`src/rtl/uart_tx_serializer.sv`:
```
// uart_tx_serializer: 8N1/8N2 UART transmitter, LSB first, with a one-byte holding register.
// Optional feature macro: UART_TX_PARITY_EN inserts an even-parity bit between data and stop.
module uart_tx_serializer #(
  parameter int unsigned CLKS_PER_BIT = 104,
  parameter int unsigned STOP_BITS    = 1
) (
  input  logic       clk,
  input  logic       rst,
  input  logic [7:0] i_byte,
  input  logic       i_byte_v,
  output logic       o_byte_done,
  output logic       o_busy,
  output logic       o_overrun,
  output logic       o_tx
);

  localparam int unsigned   BW        = (CLKS_PER_BIT > 1) ? $clog2(CLKS_PER_BIT) : 1;
  localparam logic [BW-1:0] BAUD_LAST = BW'(CLKS_PER_BIT - 1);
  localparam logic          STOP_LAST = 1'(STOP_BITS - 1);

  localparam logic [2:0] S_IDLE   = 3'd0;
  localparam logic [2:0] S_START  = 3'd1;
  localparam logic [2:0] S_DATA   = 3'd2;
`ifdef UART_TX_PARITY_EN
  localparam logic [2:0] S_PARITY = 3'd3;
`endif
  localparam logic [2:0] S_STOP   = 3'd4;

  logic [2:0]    state_q, state_d;
  logic [BW-1:0] baud_q, baud_d;
  logic [2:0]    bit_q, bit_d;
  logic          stop_q, stop_d;
  logic [7:0]    shift_q, shift_d;
  logic [7:0]    hold_q, hold_d;
  logic          hold_full_q, hold_full_d;
  logic          tx_q, tx_d;
  logic          done_q, done_d;
  logic          busy_q, busy_d;
  logic          ovr_q, ovr_d;
`ifdef UART_TX_PARITY_EN
  logic          par_q, par_d;
`endif

  logic       bit_end;
  logic       frame_end;
  logic       load;
  logic [7:0] load_byte;

  assign bit_end   = (baud_q == BAUD_LAST);
  assign frame_end = (state_q == S_STOP) && bit_end && (stop_q == STOP_LAST);

  always_comb begin
    state_d     = state_q;
    baud_d      = baud_q;
    bit_d       = bit_q;
    stop_d      = stop_q;
    shift_d     = shift_q;
    hold_d      = hold_q;
    hold_full_d = hold_full_q;
    done_d      = 1'b0;
    ovr_d       = 1'b0;
    load        = 1'b0;
    load_byte   = '0;
`ifdef UART_TX_PARITY_EN
    par_d       = par_q;
`endif

    if (state_q != S_IDLE) begin
      baud_d = bit_end ? '0 : baud_q + BW'(1);
    end

    case (state_q)
      S_IDLE: begin
        if (i_byte_v) begin
          load      = 1'b1;
          load_byte = i_byte;
        end
      end
      S_START: begin
        if (bit_end) state_d = S_DATA;
      end
      S_DATA: begin
        if (bit_end) begin
          shift_d = shift_q >> 1;
          bit_d   = bit_q + 3'd1;
`ifdef UART_TX_PARITY_EN
          if (bit_q == 3'd7) state_d = S_PARITY;
`else
          if (bit_q == 3'd7) state_d = S_STOP;
`endif
        end
      end
`ifdef UART_TX_PARITY_EN
      S_PARITY: begin
        if (bit_end) state_d = S_STOP;
      end
`endif
      S_STOP: begin
        if (frame_end) begin
          done_d = 1'b1;
          stop_d = 1'b0;
          if (hold_full_q) begin
            load      = 1'b1;
            load_byte = hold_q;
          end else if (i_byte_v) begin
            load      = 1'b1;
            load_byte = i_byte;
          end else begin
            state_d = S_IDLE;
          end
        end else if (bit_end) begin
          stop_d = 1'b1;
        end
      end
      default: state_d = S_IDLE;
    endcase

    // At frame end a full holding register drains into the shifter, so the offered byte refills it.
    if (i_byte_v && (state_q != S_IDLE)) begin
      if (frame_end) begin
        if (hold_full_q) hold_d = i_byte;
      end else if (!hold_full_q) begin
        hold_d      = i_byte;
        hold_full_d = 1'b1;
      end else begin
        ovr_d = 1'b1;
      end
    end
    if (frame_end && hold_full_q) hold_full_d = i_byte_v;

    if (load) begin
      state_d = S_START;
      baud_d  = '0;
      bit_d   = '0;
      stop_d  = 1'b0;
      shift_d = load_byte;
`ifdef UART_TX_PARITY_EN
      par_d   = ^load_byte;
`endif
    end

    case (state_d)
      S_START:  tx_d = 1'b0;
      S_DATA:   tx_d = shift_d[0];
`ifdef UART_TX_PARITY_EN
      S_PARITY: tx_d = par_d;
`endif
      default:  tx_d = 1'b1;
    endcase

    busy_d = (state_d != S_IDLE) | hold_full_d;
  end

  always_ff @(posedge clk or posedge rst) begin
    if (rst) begin
      state_q     <= S_IDLE;
      baud_q      <= '0;
      bit_q       <= '0;
      stop_q      <= 1'b0;
      shift_q     <= '0;
      hold_q      <= '0;
      hold_full_q <= 1'b0;
      tx_q        <= 1'b1;
      done_q      <= 1'b0;
      busy_q      <= 1'b0;
      ovr_q       <= 1'b0;
`ifdef UART_TX_PARITY_EN
      par_q       <= 1'b0;
`endif
    end else begin
      state_q     <= state_d;
      baud_q      <= baud_d;
      bit_q       <= bit_d;
      stop_q      <= stop_d;
      shift_q     <= shift_d;
      hold_q      <= hold_d;
      hold_full_q <= hold_full_d;
      tx_q        <= tx_d;
      done_q      <= done_d;
      busy_q      <= busy_d;
      ovr_q       <= ovr_d;
`ifdef UART_TX_PARITY_EN
      par_q       <= par_d;
`endif
    end
  end

  assign o_tx        = tx_q;
  assign o_byte_done = done_q;
  assign o_busy      = busy_q;
  assign o_overrun   = ovr_q;

endmodule

```
`config.mk`:
```
export PLATFORM = ihp-sg13g2
export DESIGN_NAME = uart_tx_serializer
export DESIGN_NICKNAME = d
export VERILOG_FILES = /design/src/rtl/uart_tx_serializer.sv
export SDC_FILE = /design/constraint.sdc
export NUM_CORES = 1
export LEC_CHECK = 0
export ABC_AREA = 1
export BUFFER_PORTS_ARGS = -buffer_cell sg13g2_buf_2
export CORE_MARGIN = 20
export CORE_UTILIZATION = 60
export DETAILED_ROUTE_END_ITERATION = 8
export MAX_ROUTING_LAYER = Metal4
export PLACE_DENSITY = 0.83
export SLEW_MARGIN = 30
export SYNTH_ARGS = -nofsm -noshare
export SYNTH_HDL_FRONTEND = slang
export SYNTH_SLANG_ARGS = --single-unit
```
`constraint.sdc`:
```
create_clock -name clk -period 2.5 [get_ports clk]
set_input_delay 0.125 -clock clk [delete_from_list [all_inputs] [get_ports clk]]
set_output_delay 0.125 -clock clk [all_outputs]
set_load 0.02 [all_outputs]
```
# After elaboration in Yosys (flattened, before gate mapping)
# Index checks and enable logic that the tools add are counted.
# W data, S select, Z words.
# totals
regBits,35
output_inout_bits,4
# op_classes
addsub,2
n_eq_ne,9
muxes,41
bitwise,2
reduce_logical,15
# op_table
op,count
$mux W8,9
$mux W3,10
$mux W7,3
$pmux W8 S2,1
$mux W1,15
$pmux W3 S4,1
$reduce_bool A3 Y1,3
$reduce_bool A2 Y1,4
$add A7 B1 Y7 const B,1
$eq A7 B7 Y1 const B,1
$eq A3 B1 Y1 const B,2
$eq A3 B2 Y1 const B,2
$eq A3 B3 Y1 const B,2
$logic_and A1 B1 Y1,4
$pmux W1 S2,2
$reduce_and A2 Y1,2
$add A3 B1 Y3 const B,1
$logic_not A3 Y1,1
$reduce_and A3 Y1,1
$ne A2 B1 Y1 const B,1
$ne A2 B2 Y1 const B,1
$not A1 Y1,1
$or A1 B1 Y1,1

# Longest topological paths before layout
# Gate-level depths: netlist of the first run.
# depth
ltp_word,8
mapped_depth,10
mapped_depth_nobuf,10

# Worst setup path before layout of the first run
# Ideal clock, no wire load.
# synth_timing
kind,flip-flop to flip-flop
startpoint,register baud_q[0]
endpoint,register hold_q[7]
synth_period_minus_slack_ns,1.108
required_ns,2.378
arrival_time_ns,0.986
slack_ns,1.392
path_stages_with_launch,9
setup_time_ns,0.122
path_cell_list,dfrbpq_1 -> nand2_2 -> nor2b_2 -> nand2_2 -> nor2b_2 -> nand3_1 -> nand3_1 -> buf_4 -> mux2_1
# synth_via
elab_chain_len,5
# synth_lines
element,line,rtl
"start, declared",30,"logic [BW-1:0] baud_q, baud_d;"
"start signal, assigned",172,baud_q <= baud_d;
$eq A7 B7 Y1 *,49,assign bit_end = (baud_q == BAUD_LAST);
$logic_and A1 B1 Y1 * (2 in series),50,assign frame_end = (state_q == S_STOP) && bit_end && (stop_q == STOP_LAST);
$ne A2 B1 Y1 (no source line) / $ne A2 B2 Y1 (equally long branches),--,
$reduce_and A3 Y1 (no source line),--,
"end signal, assigned",176,hold_q <= hold_d;
"end, declared",34,"logic [7:0] hold_q, hold_d;"
# Mark *: on every way between the ends. The rest lies on a longest branch, timed or not.
# A chain may end at the register's enable or synchronous reset.

# Final worst setup path of the first run
# layout_timing
startpoint,register baud_q[0]
endpoint,"register tx_q, in the netlist o_tx"
# layout_rtl
element,line,rtl
$eq A7 B7 Y1 *,49,
$logic_and A1 B1 Y1 (2 in series),50,
$mux W8 / $mux W1 (equally long branches),99,if (frame_end) begin
$pmux W8 S2 / $pmux W1 S2 (equally long branches),72,case (state_q)
$mux W8 *,131,if (load) begin
net shift_d[0],33,"logic [7:0] shift_q, shift_d;"
$pmux W1 S2 *,142,case (state_d)
"end signal, assigned",178,tx_q <= tx_d;
"end, declared",36,"logic tx_q, tx_d;"
# The timed path passes the listed nets; every way through them passes the cells marked *. The select of a mux whose other input is x is not followed.

==> results.txt, run 1 <==
P_leak: 92.5 nW
ant diodes: 0
Final Skew: 3.64 ps
share of cells above drive strength 1: 0.169
hold_buf cts: 0
routed wire length per instance: 23.6 um
fmax: 646 MHz
I/O pin total: 15
Worst R2R End: o_tx
sequential-to-total area share from yosys stat: 0.575
Num Clock Sinks: 35
HP Start: i_byte[6]
H-tree Lvls: 3
total number of vias: 1306
final wirelength: 4880 um
Main synth FF type: dfrbpq_1
DR pass1 iterations: 4
nets@finish: 215
worst slew pin tran: 300 ps
pin count of the biggest net entering global routing: 9
Worst R2R Start: baud_q[0]
clock tree root buffer cell: buf_4
hpwl dp: 3780 um
Slew Limit Fails: 0
top post-synthesis cells by area: dfrbpq_1, nand3_1, nand2_1
vias in the first global route: 1350
Post-CTS Setup Repair Bufs: 0
WHS: 111 ps
Post-Syn Instances: 173
Yosys cell types: 25
fin crit period: 1550 ps
worst path required time: 2590 ps
crit path max fanout: 7
worst rel slew slack: 0.880
chip height: 110 um
unrepaired setup endpoints after global routing: false
RePlAce Congestion: 0.611
ANT nets after route: 0
Gates resized, CTS repair: 0
Die X: 110 um
Syn-to-layout area delta: 10.5%
Iteration-0 DRC Markers: 160
R2R Setup Slk: 950 ps
pwr/cell area: 306 nW/um2
Skew-Pair Late Insertion Delay: 220 ps
Vias per Instance: 6.31
Die ar.: 12200 um2
final setup vio count: 0
Tap Cells: 0
Synth top area share: 0.575
VDD IR-drop max: 3.76 mV
Clock transition at path regs: 40 ps
sequential cell area: 1710 um2
Synthesized Nets: 184
pins over their fanout limit: 0
run status: completed
crit path capture type: register
reg2reg path depth: 10
WHS Path Cells: 2
CTS tree: done
Worst setup SP type: register
Hold EP: hold_q[6]
# fillers: 208
maxcap violations: 0
multi-input logic area: 1120 um2
antenna violations before repair: 0
worst min path class: in -> reg
arrival time worst endpoint: 1640 ps
commonest non-fill, non-tap cell in the layout: dfrbpq_1
first-pass GRT wire length: 8220 um
Num CTS Buffers: 9
Core Region: 4500 um2
total number of yosys warnings: 1
GRT Resource Usage Total: 0.0860
most frequent cells in the layout: dfrbpq_1, inv_1, nand2_1
Rows: 17
register bit count reported by yosys: 35
Mapped Area: 2980 um2
Port Buffers: 14
Longest Clk Path Bufs: 2
initial cell density of the core: 0.662
Setup CP Type: reg -> reg
Fin. Hold Viols: 0
Setup TNS: 0 ps
post-synth top area cell: dfrbpq_1
Avg Inst Size Synth: 17.2 um2
period utilization: 0.619
# DRC: 0
Overflow after GRT: 0
logic make-up (layout without fill, tap and decap cells):
kind of cell	count (synthesis)	count (layout)	synth area share
buffers and inverters	24	58	0.0505
AND/OR/NAND/NOR	82	82	0.241
flip-flops	35	35	0.575
multiplexers	7	7	0.0426
AO/OA/AOI/OAI	22	22	0.0760
XOR/XNOR	3	3	0.0146
synth_stat cells (2+ instances only):
cell / instances
nor2_1: 13
nor3_1: 6
mux2_1: 7
o21ai_1: 5
a21oi_1: 6
nor2b_1: 2
xnor2_1: 2
nor3_2: 2
nand2_1: 25
dfrbpq_1: 35
a22oi_1: 9
nor2b_2: 2
buf_4: 2
inv_1: 21
nand2_2: 6
nand3_1: 21
critical path, cell delays in order (launching register included):
cell and delay [ps]:
dfrbpq_1 210, nand2_2 70, nor2b_2 130, nand4_1 270, nand2_1 120, nand2_2 110
buf_1 130, buf_1 140, a21oi_1 110, nand2_2 60, a21oi_1 70
how the worst max path moves through the flow:
stage	slack (ps)	start	endpoint	cells past startpoint
floorplan	1390	baud_q[0]	hold_q[7]	8
global placement	1140	baud_q[0]	o_tx	10
detailed placement	1010	baud_q[0]	o_tx	10
CTS	1000	baud_q[0]	o_tx	10
global route	870	baud_q[0]	o_tx	10
finish	950	baud_q[0]	o_tx	10
metal layers:
metal / global-route usage / up-vias / routed length, um
Metal5: - / - / 0
Metal4: 0.00353 / 0 / 146
Metal3: 0.0912 / 29 / 2120
Metal2: 0.161 / 606 / 2610
Metal1: - / 671 / -
final cells by class:
class | count | share of cell area
timing repair buffer | 23 | 0.0584
clock inverter | 5 | 0.00826
sequential | 35 | 0.520
multi-input combinational | 114 | 0.339
inverter | 21 | 0.0347
clock buffer | 9 | 0.0396
report_power, final:
part	total, mW	switching, mW	internal [mW]
clock	0.264	0.126	0.138
sequential	0.725	0.000360	0.725
combinational	0.0186	0.0123	0.00631
total	1.01	0.139	0.869
registers in the layout, summed over array words and instances, names as in the netlist:
| signal | cells |
|---|---|
| o_overrun | 1 |
| o_tx | 1 |
| hold_full_q | 1 |
| bit_q | 3 |
| state_q | 3 |
| shift_q | 8 |
| hold_q | 8 |
| baud_q | 7 |
| stop_q | 1 |
| o_busy | 1 |
| o_byte_done | 1 |
per-stage QoR:
step                      area (um2)  instances  setup WS (ps)  total power [mW]   util
after floorplan                 2980        173           1390             0.741      -
after global placement          3140        193           1140             0.751  0.697
after detailed placement        3140        193           1010             0.752  0.697
after CTS                       3290        207           1000              1.01  0.732
after global routing            3290        207            873              1.04  0.732
final                           3290        207            952              1.01  0.732
Power figures use the tool's default switching activity.
==> run 2: changes to the inputs <==
--- a/config.mk
+++ b/config.mk
@@ -8,10 +8,10 @@
 export ABC_AREA = 1
 export BUFFER_PORTS_ARGS = -buffer_cell sg13g2_buf_2
 export CORE_MARGIN = 20
-export CORE_UTILIZATION = 60
+export CORE_UTILIZATION = 58
 export DETAILED_ROUTE_END_ITERATION = 8
 export MAX_ROUTING_LAYER = Metal4
-export PLACE_DENSITY = 0.83
+export PLACE_DENSITY = 0.81
 export SLEW_MARGIN = 30
 export SYNTH_ARGS = -nofsm -noshare
 export SYNTH_HDL_FRONTEND = slang
==> constraint.sdc (replaced) <==
create_clock -name clk -period 1.5 [get_ports clk]
set_input_delay 0.075 -clock clk [delete_from_list [all_inputs] [get_ports clk]]
set_output_delay 0.075 -clock clk [all_outputs]
set_load 0.02 [all_outputs]
==> results.txt, run 2 (same netlist as run 1, synthesis figures left out) <==
Vias per Instance: 6.20 (was 6.31)
H-tree Lvls: 3 (unchanged)
Clock transition at path regs: 40 ps (about the same)
fin crit period: 1360 ps (was 1550 ps)
pins over their fanout limit: 0 (unchanged)
Critical Path Max Stage Delay: 220 ps (was 270 ps)
WHS Path Cells: 3 (was 2)
hold_buf cts: 0 (unchanged)
Worst setup SP type: register (unchanged)
Slew Limit Fails: 0 (unchanged)
final setup vio count: 0 (unchanged)
Switching Fraction: 0.138 (about the same)
Core Region: 4870 um2 (was 4500 um2)
pwr/cell area: 506 nW/um2 (was 306 nW/um2)
Port Buffers: 14 (unchanged)
arrival time worst endpoint: 1460 ps (was 1640 ps)
most frequent cells in the layout: dfrbpq_1, inv_1, nand2_1 (unchanged)
# fillers: 220 (was 208)
period utilization: 0.905 (was 0.619)
worst min path class: in -> reg (unchanged)
CP max-delay cell: dfrbpq_1 (was nand4_1)
VDD IR-drop max: 4.32 mV (was 3.76 mV)
Worst R2R Start: baud_q[0] (unchanged)
Longest Clk Path Bufs: 2 (unchanged)
Worst R2R End: hold_q[4] (was o_tx)
Post-CTS Setup Repair Bufs: 0 (unchanged)
worst slew pin tran: 242 ps (was 300 ps)
Iteration-0 DRC Markers: 46 (was 160)
P_sw: 0.232 mW (was 0.139 mW)
GRT Resource Usage Total: 0.0814 (was 0.0860)
crit path max fanout: 7 (unchanged)
Setup TNS: 0 ps (unchanged)
initial cell density of the core: 0.613 (was 0.662)
total number of vias: 1303 (was 1306)
Setup CP Type: reg -> reg (unchanged)
Gates resized, CTS repair: 0 (unchanged)
CTS tree: done (unchanged)
chip height: 112 um (was 110 um)
clock tree root buffer cell: buf_4 (unchanged)
unrepaired setup endpoints after global routing: false (unchanged)
Seq pwr share: 0.719 (was 0.720)
vias in the first global route: 1320 (was 1350)
Syn-to-layout area delta: 11.4% (was 10.5%)
final wirelength: 4800 um (was 4880 um)
multi-input logic area: 1120 um2 (unchanged)
RePlAce Congestion: 0.629 (was 0.611)
sequential cell area: 1710 um2 (unchanged)
run status: completed (unchanged)
HP Start: i_byte[0] (was i_byte[6])
fmax: 736 MHz (was 646 MHz)
Num Clock Sinks: 35 (unchanged)
Fin. Hold Viols: 0 (unchanged)
cell family with most CP delay: simple AND/OR/NAND/NOR gates (unchanged)
P_leak: 118 nW (was 92.5 nW)
# DRC: 0 (unchanged)
Die ar.: 12500 um2 (was 12200 um2)
WP buf/inv: 1 (was 2)
reg2reg path depth: 8 (was 10)
hpwl dp: 3750 um (was 3780 um)
worst rel slew slack: 0.903 (was 0.880)
share of cells above drive strength 1: 0.176 (was 0.169)
pin count of the biggest net entering global routing: 9 (unchanged)
Tap Cells: 0 (unchanged)
DR pass1 iterations: 4 (unchanged)
antenna violations before repair: 0 (unchanged)
critical-path cell list: nand2_2 -> nor2b_2 -> nand2_2 -> nor2b_2 -> nand3_1 -> nand3_1 -> buf_2 -> mux2_1 (was nand2_2 -> nor2b_2 -> nand4_1 -> nand2_1 -> nand2_2 -> buf_1 -> buf_1 -> a21oi_1 -> nand2_2 -> a21oi_1)
ANT nets after route: 0 (unchanged)
Critical Path Stages: 8 (was 10)
Final Skew: 3.13 ps (was 3.64 ps)
combinational power share: 0.018 (about the same)
clock group share of total power: 0.262 (about the same)
Skew-Pair Late Insertion Delay: 220 ps (about the same)
Num CTS Buffers: 9 (unchanged)
I/O pin total: 15 (unchanged)
nets@finish: 218 (was 215)
Overflow after GRT: 0 (unchanged)
maxcap violations: 0 (unchanged)
P_int: 1.45 mW (was 0.869 mW)
routed wire length per instance: 22.8 um (was 23.6 um)
Final Util: 0.682 (was 0.732)
Rows: 18 (was 17)
worst path required time: 1600 ps (was 2590 ps)
Die X: 112 um (was 110 um)
biggest regs: hold_q (8), shift_q (8), baud_q (7) (unchanged)
ant diodes: 0 (unchanged)
Hold EP: hold_q[0] (was hold_q[6])
crit path capture type: register (unchanged)
commonest non-fill, non-tap cell in the layout: dfrbpq_1 (unchanged)
R2R Setup Slk: 140 ps (was 950 ps)
first-pass GRT wire length: 7870 um (was 8220 um)
[run 2: cell types whose count changed in the layout (fill, tap and decap cells not counted)]
cell   delta
buf_2     +2
buf_1     +1
[run 2: per-layer routing]
layer	GRT usage	vias up	share of wire	wire [um]
Metal5	-	-	0	0
Metal2	0.153	577	0.53	2520
Metal3	0.0876	43	0.43	2080
Metal4	0.00118	0	0.041	197
Metal1	-	683	-	-
[run 2: layout make-up]
cell class,count,area share
Sequential cell,35,0.516
Multi-Input combinational cell,114,0.336
Timing Repair Buffer,26,0.0656
Clock buffer,9,0.0393
Inverter,21,0.0344
Clock inverter,5,0.00820
[run 2: worst reg2reg max path: stages, from the launching register on]
cell and delay (ps):
dfrbpq_1 220, nand2_2 70, nor2b_2 120, nand2_2 120, nor2b_2 90, nand3_1 150
nand3_1 120, buf_2 160, mux2_1 190
[run 2: worst max path at each step]
stage | start | endpoint | slack [ps]
4_1_cts | baud_q[0] | hold_q[4] | 120
2_1_floorplan | baud_q[0] | hold_q[7] | 390
3_3_place_gp | baud_q[0] | shift_q[4] | 230
3_5_place_dp | baud_q[0] | hold_q[4] | 140
6_report | baud_q[0] | hold_q[4] | 140
5_1_grt | baud_q[0] | hold_q[3] | 3
[run 2: power by group through the flow]
stage	combinational [mW]	sequential, mW	clock (mW)
6_report	0.0310	1.21	0.441
5_1_grt	0.0338	1.21	0.490
4_1_cts	0.0317	1.21	0.450
3_5_place_dp	0.0315	1.22	0
3_3_place_gp	0.0301	1.22	0
2_1_floorplan	0.0115	1.22	0
[run 2: per-stage QoR]
step           hold WS, ps  instances  power, mW  setup WS [ps]  area [um2]
6_report              45.4        210       1.68            142        3320
5_1_grt               34.3        210       1.73           2.69        3320
4_1_cts               42.8        210       1.69            116        3320
3_5_place_dp           270        196       1.25            145        3160
3_3_place_gp           270        196       1.25            228        3160
2_1_floorplan          189        173       1.23            392        2980
==> run 3: changes to the inputs <==
==> constraint.sdc (replaced) <==
create_clock -name clk -period 1.4 [get_ports clk]
set_input_delay 0.07 -clock clk [delete_from_list [all_inputs] [get_ports clk]]
set_output_delay 0.07 -clock clk [all_outputs]
set_load 0.02 [all_outputs]
==> results.txt, run 3 (same netlist as run 1, synthesis figures left out) <==
run status: completed (unchanged)
Worst R2R Start: baud_q[4] (was baud_q[0])
Clock transition at path regs: 40 ps (about the same)
Die ar.: 12500 um2 (unchanged)
Final Skew: 4.72 ps (was 3.13 ps)
reg2reg path depth: 10 (was 8)
DR pass1 iterations: 4 (unchanged)
Hold EP: hold_q[5] (was hold_q[0])
Worst setup SP type: register (unchanged)
P_int: 1.55 mW (was 1.45 mW)
fin area: 3390 um2 (was 3320 um2)
combinational power share: 0.019 (was 0.018)
Longest Clk Path Bufs: 2 (unchanged)
# fillers: 230 (was 220)
Skew-Pair Late Insertion Delay: 220 ps (about the same)
fin crit period: 1320 ps (was 1360 ps)
Rows: 18 (unchanged)
ANT nets after route: 0 (unchanged)
crit path capture type: register (unchanged)
nets@finish: 227 (was 218)
Iteration-0 DRC Markers: 88 (was 46)
WHS: 47.2 ps (was 45.4 ps)
antenna violations before repair: 0 (unchanged)
commonest non-fill, non-tap cell in the layout: dfrbpq_1 (unchanged)
arrival time worst endpoint: 1420 ps (was 1460 ps)
Num Clock Sinks: 35 (unchanged)
share of cells above drive strength 1: 0.174 (was 0.176)
Syn-to-layout area delta: 13.6% (was 11.4%)
most frequent cells in the layout: dfrbpq_1, inv_1, nand2_1 (unchanged)
pin count of the biggest net entering global routing: 9 (unchanged)
Fin. Hold Viols: 0 (unchanged)
total number of vias: 1318 (was 1303)
HP Start: i_byte[5] (was i_byte[0])
routed wire length per instance: 22.5 um (was 22.8 um)
I/O pin total: 15 (unchanged)
pins over their fanout limit: 0 (unchanged)
first-pass GRT wire length: 8060 um (was 7870 um)
pwr/cell area: 534 nW/um2 (was 506 nW/um2)
period utilization: 0.944 (was 0.905)
ant diodes: 0 (unchanged)
Die X: 112 um (unchanged)
worst rel slew slack: 0.908 (was 0.903)
Port Buffers: 14 (unchanged)
biggest regs: hold_q (8), shift_q (8), baud_q (7) (unchanged)
vias in the first global route: 1370 (was 1320)
final setup vio count: 0 (unchanged)
Vias per Instance: 6.02 (was 6.20)
hpwl dp: 3730 um (was 3750 um)
Seq pwr share: 0.715 (was 0.719)
Overflow after GRT: 0 (unchanged)
P_sw: 0.258 mW (was 0.232 mW)
worst min path class: in -> reg (unchanged)
P_leak: 111 nW (was 118 nW)
worst slew pin tran: 231 ps (was 242 ps)
VDD IR-drop max: 2.71 mV (was 4.32 mV)
clock tree root buffer cell: buf_4 (unchanged)
final wirelength: 4930 um (was 4800 um)
WHS Path Cells: 2 (was 3)
chip height: 112 um (unchanged)
RePlAce Congestion: 0.618 (was 0.629)
maxcap violations: 0 (unchanged)
crit path max fanout: 7 (unchanged)
clock group share of total power: 0.265 (was 0.262)
initial cell density of the core: 0.613 (unchanged)
CTS tree: done (unchanged)
Slew Limit Fails: 0 (unchanged)
worst path required time: 1500 ps (was 1600 ps)
Setup CP Type: reg -> reg (unchanged)
Switching Fraction: 0.142 (was 0.138)
Core Region: 4870 um2 (unchanged)
GRT Resource Usage Total: 0.0847 (was 0.0814)
Tap Cells: 0 (unchanged)
Worst R2R End: hold_q[0] (was hold_q[4])
Num CTS Buffers: 9 (unchanged)
# DRC: 0 (unchanged)
H-tree Lvls: 3 (unchanged)
R2R Setup Slk: 80 ps (was 140 ps)
placed standard-cell area: 3180 um2 (was 3160 um2)
fmax: 757 MHz (was 736 MHz)
## run 3: critical path, stage by stage, from the launching register on
cell and delay, ps:
dfrbpq_1 190, inv_1 60, nand2_1 80, nor2_2 90
nand4_1 190, buf_1 130, nand2_1 60, nand3_1 110
buf_2 150, nor2_1 90, a21oi_1 50
## run 3: cell type report
class                           instances  area (um2)  share of cell area
Inverter                               21         114              0.0337
Sequential cell                        35        1710               0.506
Clock inverter                          5        27.2             0.00803
Multi-Input combinational cell        114        1120               0.329
Clock buffer                            9         131              0.0386
Timing Repair Buffer                   35         285              0.0841
## run 3: how the worst max path moves through the flow
stage / start / to / slack [ps] / cells past startpoint
after floorplan: baud_q[0] / hold_q[7] / 290 / 8
after global placement: baud_q[0] / hold_q[1] / 80 / 8
after detailed placement: baud_q[0] / hold_q[7] / 30 / 8
after CTS: baud_q[0] / shift_q[4] / 20 / 8
after global routing: baud_q[4] / hold_q[0] / -20 / 10
final: baud_q[4] / hold_q[0] / 80 / 10
## run 3: timing repair
action / in CTS / in global routing
hold buffers: 0 / 0
setup buffers: 0 / 7
endpoints found under the setup margin: 0 / 25
gates resized for setup: 0 / 1
## run 3: routing by layer
| metal | vias to the layer above | track usage | wire length [um] |
|---|---|---|---|
| Metal5 | - | - | 0 |
| Metal3 | 30 | 0.0890 | 2050 |
| Metal2 | 592 | 0.164 | 2730 |
| Metal1 | 696 | - | - |
| Metal4 | 0 | 0 | 156 |
## run 3: metrics by stage
stage	setup TNS, ps	util	cells	power [mW]	setup slack [ps]
global route	-17.6	0.696	219	1.87	-16.8
global placement	0	0.653	198	1.34	75.3
floorplan	0	-	173	1.32	292
finish	0	0.696	219	1.81	78.4
detailed placement	0	0.653	198	1.34	31.3
CTS	0	0.685	212	1.82	24.2
## run 3: power groups by stage
stage               Clock [mW]  Sequential, mW  Combinational (mW)
CTS                      0.492            1.29              0.0347
global placement             0            1.31              0.0330
floorplan                    0            1.31              0.0123
detailed placement           0            1.31              0.0343
global route             0.538            1.29              0.0379
finish                   0.481            1.30              0.0346
